===== src/rtl/fifo_wr_arbiter.sv =====
// rtl/fifo_wr_arbiter.sv - round-robin arbiter sharing one FIFO write port among N_REQ producers
// Grants one producer at a time for bursts of up to MAX_BURST beats, stalling while the FIFO is full.
module fifo_wr_arbiter #(
  parameter int N_REQ     = 4,
  parameter int DW        = 8,
  parameter int MAX_BURST = 4,
  parameter int IDW       = 2
) (
  input  logic                clk,
  input  logic                rst,
  input  logic [N_REQ-1:0]    req,
  input  logic [N_REQ*DW-1:0] req_data,
  output logic [N_REQ-1:0]    gnt,
  input  logic                full,
  output logic                wr_en,
  output logic [DW-1:0]       wr_data,
  output logic [IDW-1:0]      owner,
  output logic                busy
);

  localparam int BCW = $clog2(MAX_BURST) + 1;

  localparam logic [0:0] S_IDLE  = 1'b0;
  localparam logic [0:0] S_GRANT = 1'b1;

  logic [0:0]     state;
  logic [IDW-1:0] rr_ptr;
  logic [BCW-1:0] burst_cnt;

  logic           owner_req;
  logic [DW-1:0]  owner_data;
  logic           beat;
  logic           last_beat;
  logic [IDW-1:0] next_ptr;
  logic [IDW-1:0] sel;
  logic [IDW-1:0] cand;
  logic           found;

  always_comb begin
    owner_req  = 1'b0;
    owner_data = '0;
    for (int i = 0; i < N_REQ; i++) begin
      if (owner == IDW'(i)) begin
        owner_req  = req[i];
        owner_data = req_data[i*DW +: DW];
      end
    end
  end

  // Scan from rr_ptr upward (mod N_REQ); the first requester found wins.
  always_comb begin
    sel   = rr_ptr;
    found = 1'b0;
    cand  = '0;
    for (int i = 0; i < N_REQ; i++) begin
      cand = IDW'((32'(rr_ptr) + 32'(i)) % N_REQ);
      if (!found && req[cand]) begin
        sel   = cand;
        found = 1'b1;
      end
    end
  end

  // rst in the beat term voids any beat that coincides with reset.
  assign beat      = (state == S_GRANT) && owner_req && !full && rst;
  assign last_beat = beat && (burst_cnt == BCW'(MAX_BURST - 1));
  assign next_ptr  = (owner == IDW'(N_REQ - 1)) ? '0 : owner + 1'b1;

  assign wr_en   = beat;
  assign wr_data = beat ? owner_data : '0;
  assign gnt     = beat ? (N_REQ'(1) << owner) : '0;
  assign busy    = (state == S_GRANT);

  always_ff @(posedge clk or negedge rst) begin
    if (!rst) begin
      state     <= S_IDLE;
      rr_ptr    <= '0;
      owner     <= '0;
      burst_cnt <= '0;
    end else if (state == S_IDLE) begin
      if (found) begin
        state     <= S_GRANT;
        owner     <= sel;
        burst_cnt <= '0;
      end
    end else begin
      if (!owner_req) begin
        state  <= S_IDLE;
        rr_ptr <= next_ptr;
      end else if (last_beat) begin
        state     <= S_IDLE;
        rr_ptr    <= next_ptr;
        burst_cnt <= '0;
      end else if (beat) begin
        burst_cnt <= burst_cnt + 1'b1;
      end
    end
  end

endmodule


===== config.mk =====
export PLATFORM = asap7
export DESIGN_NAME = fifo_wr_arbiter
export DESIGN_NICKNAME = d
export VERILOG_FILES = /design/src/rtl/fifo_wr_arbiter.sv
export SDC_FILE = /design/constraint.sdc
export NUM_CORES = 1
export LEC_CHECK = 0
export BUFFER_PORTS_ARGS = -buffer_cell BUFx4_ASAP7_75t_R
export CAP_MARGIN = 30
export CORE_UTILIZATION = 52
export CORNER = BC
export DETAILED_ROUTE_END_ITERATION = 16
export MAX_ROUTING_LAYER = M5
export PLACE_DENSITY = 0.87
export SETUP_SLACK_MARGIN = 50.0
export SLEW_MARGIN = 10
export SYNTH_ARGS = -nofsm -noshare
export SYNTH_HDL_FRONTEND = slang
export SYNTH_SLANG_ARGS = --single-unit

===== constraint.sdc =====
# times in ps, capacitances in fF
create_clock -name clk -period 300 [get_ports clk]
set_input_delay 30 -clock clk [delete_from_list [all_inputs] [get_ports clk]]
set_output_delay 30 -clock clk [all_outputs]
set_load 5 [all_outputs]

==> flow_metrics.tcl, run 1 <==
set metrics [dict create \
    fin_tns_setup_ps 0 \
    overflow 0 \
    path_class "flop to output pin" \
    viasPerCell 6.24 \
    grt_pass1_wl_microns 641 \
    critPathRequiredTime_ps 270 \
    rows 19 \
    dp_cells 226 \
    fp.dieW_microns 7.41 \
    clock-root-buffer "BUFx2" \
    syn_area_sq_um 15.2 \
    numCtsBuffers 3 \
    crit_chain "BUFx6f > BUFx3 > AND2x2 > AO21x1 > OR2x2 > OA211x2 > BUFx4" \
    grt_max_degree 20 \
    timing.final.max_slew_violations 0 \
    clkTransAtPathRegs_ps 12 \
    yosysTopAreaCell "DFFASRHQNx1" \
    crit_path_start_kind "flop" \
    fmax_mhz 4090 \
    final_cells 233 \
    drt-pass1-iter-count 3 \
    finalNetCount 236 \
    h-tree-depth 1 \
    synth_area_leaders "DFFASRHQNx1 (20%), AO21x1 (12%), AND2x2 (9.8%), OA211x2 (7.7%), OR2x2 (5.8%)" \
    io_pins 55 \
    hold_viol_final 0 \
    fin_crit_ps 245 \
    outcome "finished clean" \
    powerDensity_mw_per_mm2 21700 \
    fin_crit_sh 0.815 \
    fin_hold_ws_ps 12.2 \
    max-vdd-ir-drop_v 0.0112 \
    ant_nets 0 \
    ctsResizeCount 0 \
    clock_latency_ps 28 \
    yosys.cell_types.count 30 \
    syn_avg_cell_area_sq_um 0.112 \
    start_util 0.554 \
    max-slew-margin-rel 0.770 \
    seq_area_frac_synth 0.199 \
    cellLeakagePower_uw 0.0138 \
    rsz0062_at_grt "false" \
    drv_cap 0 \
    utilization 0.791 \
    crit_fanout 18 \
    syn-instance-count 136 \
    path_delay_family "buffers and inverters" \
    grt_pass1_vias 1483 \
    dp_hpwl_microns 323 \
    ys_ff_latch 8 \
    finClkSkew_ps 1.72 \
    wl_microns 395 \
    drc 0 \
    drive_gt1_frac 0.549 \
    max_stage_delay_ps 42 \
    first_iter_violations 55 \
    clock-sinks 8 \
    dieArea_sq_um 54.9 \
    wl_per_cell_microns 1.70 \
    tightest_slew_ps 73.7 \
    total_power_uw 471 \
    synth_top_area_share 0.199 \
    grt_use_total 0.122 \
    place.gp.congestion 0.510 \
    clk_path_buf_depth 2 \
    setup_violations 0 \
    die_h_microns 7.41 \
    core-area_sq_um 27.4 \
    cp_num_buf_inv 3 \
    cp-end-kind "output pin" \
    hold_class "primary input to asynchronous set/reset pin" \
    n_antenna_cell 0 \
    vias 1454 \
    syn2layout_area_growth_pct 42.6 \
    crit_path_top_delay_cell "DFFASRHQNx1" \
    ys_warn_count 1 \
    io_buffers 54 \
    cts_tree "done" \
    cp.arrival_ps 215 \
]
==> where the power goes <==
group	internal, uW	leakage [uW]	switching, uW
clock network	13.4	0.000130	13.3
logic	186	0.0128	171
registers	60.6	0.000911	26.6
total	260	0.0138	211
==> Yosys cell counts <==
cell	n
AO21x1	21
AND2x2	17
INVx1	13
OA211x2	10
OR2x2	10
DFFASRHQNx1	8
AND3x1	6
BUFx2	5
NOR2x1	5
OR3x1	5
AND4x1	4
NAND2x1	4
OR4x1	4
BUFx6f	3
AO32x1	2
AOI211x1	2
AOI21x1	2
BUFx3	2
OAI21x1	2
AND5x1	1
AOI22x1	1
BUFx12f	1
INVx2	1
NAND2x2	1
NOR3x2	1
OA21x2	1
OA31x2	1
OR3x2	1
TIEHIx1	1
XNOR2x2	1
==> worst reg2reg max path, delay by kind of cell (launching register included) <==
| family | cells | stage delay [ps] |
|---|---|---|
| flops | 1 | 69 |
| simple gates | 3 | 74 |
| buf+inv | 1 | 29 |
| compound gates | 1 | 9 |
==> repair_timing <==
item / in CTS / in global routing
setup endpoints to repair: 12 / 0
hold endpoints to repair: 0 / 2
setup buffers: 3 / 0
hold buffers: 0 / 1
==> cell usage in the layout, fill, tap and decap left out <==
cell type / synthesis / final
AO32x1: 2 / 2
OA211x2: 10 / 10
TIEHIx1: 1 / 8
BUFx2: 5 / 4
BUFx3: 2 / 4
OR4x1: 4 / 4
OAI21x1: 2 / 2
AND3x1: 6 / 6
OA31x2: 1 / 1
NOR3x2: 1 / 1
AOI21x1: 2 / 2
NAND2x2: 1 / 1
OR3x1: 5 / 5
BUFx4: 0 / 54
OR3x2: 1 / 1
INVx2: 1 / 1
BUFx6f: 3 / 1
INVx1: 13 / 13
AO21x1: 21 / 21
OR2x2: 10 / 10
AND2x2: 17 / 17
NOR2x1: 5 / 5
NAND2x1: 4 / 4
AOI211x1: 2 / 2
DFFASRHQNx1: 8 / 8
AND4x1: 4 / 4
OA21x2: 1 / 1
AND5x1: 1 / 1
AOI22x1: 1 / 1
XNOR2x2: 1 / 1
==> area by class of cell <==
cell class | instances | area (sq um)
multi-input cells | 102 | 10.3
inverters | 14 | 0.627
flip-flops and latches | 8 | 3.03
well taps | 38 | 1.11
tie cells | 8 | 0.350
repair buffers | 60 | 6.08
fillers | 149 | 5.74
clock buffers | 3 | 0.219
==> logic make-up after synthesis <==
family | count (synthesis) | share of synthesized area
and+or+nand+nor | 59 | 0.367
AOI/OAI and AO/OA | 42 | 0.297
buffers and inverters | 25 | 0.123
DFF | 8 | 0.199
xor gates and xnor gates | 1 | 0.0105
other | 1 | 0.00288
==> final timing paths <==
check / start / endpoint / slack (ps) / cells after the start
setup / recovery: owner[1]$_DFFE_PN0P_ / wr_data[2] / 55 / 7
setup reg to reg: rr_ptr[0]$_DFFE_PN0P_ / owner[0]$_DFFE_PN0P_ / 113 / 5
max in group asynchronous: rst / owner[1]$_DFFE_PN0P_ / 275 / 2
hold reg to reg: burst_cnt[2]$_DFFE_PN0P_ / burst_cnt[2]$_DFFE_PN0P_ / 38 / 1
hold / removal: rst / burst_cnt[1]$_DFFE_PN0P_ / 12 / 2
min in group clk: burst_cnt[2]$_DFFE_PN0P_ / burst_cnt[2]$_DFFE_PN0P_ / 38 / 1
==> stage by stage <==
step                      cell area, sq um  setup slack (ps)
final                                 21.7              55.4
after global routing                  21.7              50.1
after CTS                             21.6              58.3
after detailed placement              21.1              70.5
after global placement                21.1              73.7
after floorplan                       15.5               108
==> routing by layer <==
metal	GRT usage	routed length [microns]
M2	0.190	128
M6	-	0
M7	-	0
M3	0.184	197
M5	0.0677	44
M4	0.0192	25
==> flip-flops by register name (all words and copies together) (netlist names) <==
register	flops
busy	1
burst_cnt	3
owner	2
rr_ptr	2
Note: power is estimated with default switching activity, not from simulation.
==> inputs of run 2 (changes only) <==
- CORE_UTILIZATION: 52 -> 44
- PLACE_DENSITY: 0.87 -> 0.78
- clock period: 300 -> 220 ps (I/O delays scaled with it)
==> run 2 against run 1 <==
  * Power is 50% higher
  * Final cell count grew 6.0%
  * Via count grew 4.4%
  * Register-to-register slack worse by 89 ps
  * Critical endpoint is now wr_data[5]
  * Sequential power grew 16%
  * Largest cell class unchanged
  * Sequential cell count is the same
  * Critical path type unchanged
  * Utilization decreased by 7.5 points
  * Clock power up 37%
  * Clock skew shrank 0.19 ps
  * Wire length grew 0.51%
==> flow_metrics.tcl, run 2 (same netlist as run 1, synthesis figures left out) <==
set metrics [dict create \
    clock_latency_ps 27 \
    rsz0062_at_grt "true" \
    m4_length_microns 35 \
    top_regs "burst_cnt: 3 flops, owner: 2 flops, rr_ptr: 2 flops" \
    dieArea_sq_um 62.1 \
    numCtsBuffers 3 \
    crit_fanout 19 \
    drv_cap 0 \
    dp_hpwl_microns 319 \
    finClkSkew_ps 1.53 \
    hold_viol_final 0 \
    grt_use_total 0.108 \
    cellLeakagePower_uw 0.0161 \
    first_iter_violations 34 \
    grt_max_degree 20 \
    path_class "flop to output pin" \
    start_util 0.460 \
    wl_microns 397 \
    wl_m3_microns 202 \
    tightest_slew_ps 35.0 \
    cts_tree "done" \
    top_register "burst_cnt" \
    drt-pass1-iter-count 2 \
    critPathRequiredTime_ps 198 \
    vias 1518 \
    crit_path_start_kind "flop" \
    clk_path_buf_depth 2 \
    drive_gt1_frac 0.595 \
    fp.dieW_microns 7.88 \
    max-slew-margin-rel 0.891 \
    drt-m2-wl_microns 129 \
    final_cells 247 \
    io_pins 55 \
    cp.arrival_ps 198 \
    ant_nets 0 \
    fin_crit_ps 220 \
    grt_pass1_vias 1548 \
    reg2reg_depth 8 \
    outcome "finished clean" \
    finalNetCount 246 \
    fmax_mhz 4550 \
    fin_crit_sh 1.00 \
    utilization 0.715 \
    dp_cells 235 \
    wl_per_cell_microns 1.61 \
    max-vdd-ir-drop_v 0.0170 \
    rows 21 \
    clock-sinks 8 \
    clock-root-buffer "BUFx2" \
    clkTransAtPathRegs_ps 12 \
    layout_common_cells "BUFx4 (41), AO21x1 (21), AND2x2 (17)" \
    syn2layout_area_growth_pct 55.5 \
    io_buffers 54 \
    overflow 0 \
    h-tree-depth 1 \
    viasPerCell 6.15 \
    core-area_sq_um 33.1 \
    drc 0 \
    powerDensity_mw_per_mm2 29800 \
    hold_class "primary input to asynchronous set/reset pin" \
    n_antenna_cell 0 \
    setup_violations 0 \
    place.gp.congestion 0.512 \
    cp-end-kind "output pin" \
    die_h_microns 7.88 \
    final_common_cell "BUFx4" \
    largest_reg_flops 3 \
    grt_pass1_wl_microns 661 \
    timing.final.max_slew_violations 0 \
]
==> run 2: cell count changes in the layout (fill, tap and decap cells not counted), sizes merged <==
cell	before	now
BUF	63	72
NOR3	1	2
==> run 2: final cells by class <==
class | count | area [sq um]
Multi-Input combinational cell | 103 | 10.7
Fill cell | 186 | 9.42
Timing Repair Buffer | 69 | 7.46
Sequential cell | 8 | 3.03
Tap cell | 42 | 1.22
Inverter | 14 | 0.685
Tie cell | 8 | 0.350
Clock buffer | 3 | 0.219
==> run 2: final timing paths <==
check	start	end	slack, ps
worst max-delay path	owner[1]$_DFFE_PN0P_	wr_data[5]	0.06
worst min-delay path	rst	burst_cnt[1]$_DFFE_PN0P_	9
worst max register to register	owner[1]$_DFFE_PN0P_	burst_cnt[0]$_DFFE_PN0P_	24
worst min register to register	burst_cnt[2]$_DFFE_PN0P_	burst_cnt[2]$_DFFE_PN0P_	38
max in group asynchronous	rst	rr_ptr[0]$_DFFE_PN0P_	199
min in group clk	req[3]	burst_cnt[2]$_DFFE_PN0P_	31
==> run 2: power breakdown <==
part / switching (uW) / total (uW) / internal (uW)
registers: 18.4 / 101 / 82.6
logic: 272 / 567 / 295
clock network: 18.2 / 36.5 / 18.3
total: 308 / 704 / 396
==> run 2: critical path, cell delays in order (launching register included) <==
cell         delay (ps)
DFFASRHQNx1          43
BUFx5                27
AND2x2               21
AO21x1               15
OR2x2                16
OA211x2              27
BUFx6f               15
==> run 2: per-layer routing <==
layer | global-route usage | up-vias | share of wire
M7 | - | - | 0
M6 | - | 0 | 0
M5 | 0.0396 | 0 | 0.076
M4 | 0.0215 | 39 | 0.088
M3 | 0.174 | 97 | 0.51
M2 | 0.166 | 777 | 0.32
M1 | - | 605 | -
==> run 2: metrics by stage <==
step	TNS, ps	worst slack [ps]	hold slack, ps	cell area [sq um]	total power (uW)
6_report	0	0.0622	8.88	23.6	704
5_1_grt	-18.6	-2.86	8.91	23.6	730
4_1_cts	-1.49	-0.547	9.22	23.4	684
3_5_place_dp	0	16.8	29.1	21.7	608
3_3_place_gp	0	19.5	28.9	21.7	603
2_1_floorplan	0	37.7	5.10	15.7	530
==> run 2: what timing repair did <==
item,4_1_cts,5_1_grt
pin swaps,16,13
endpoints found under the hold margin,8,0
gates resized for setup,32,3
cloned,1,0
hold buffers,1,0
setup buffers,4,3
endpoints found under the setup margin,18,19
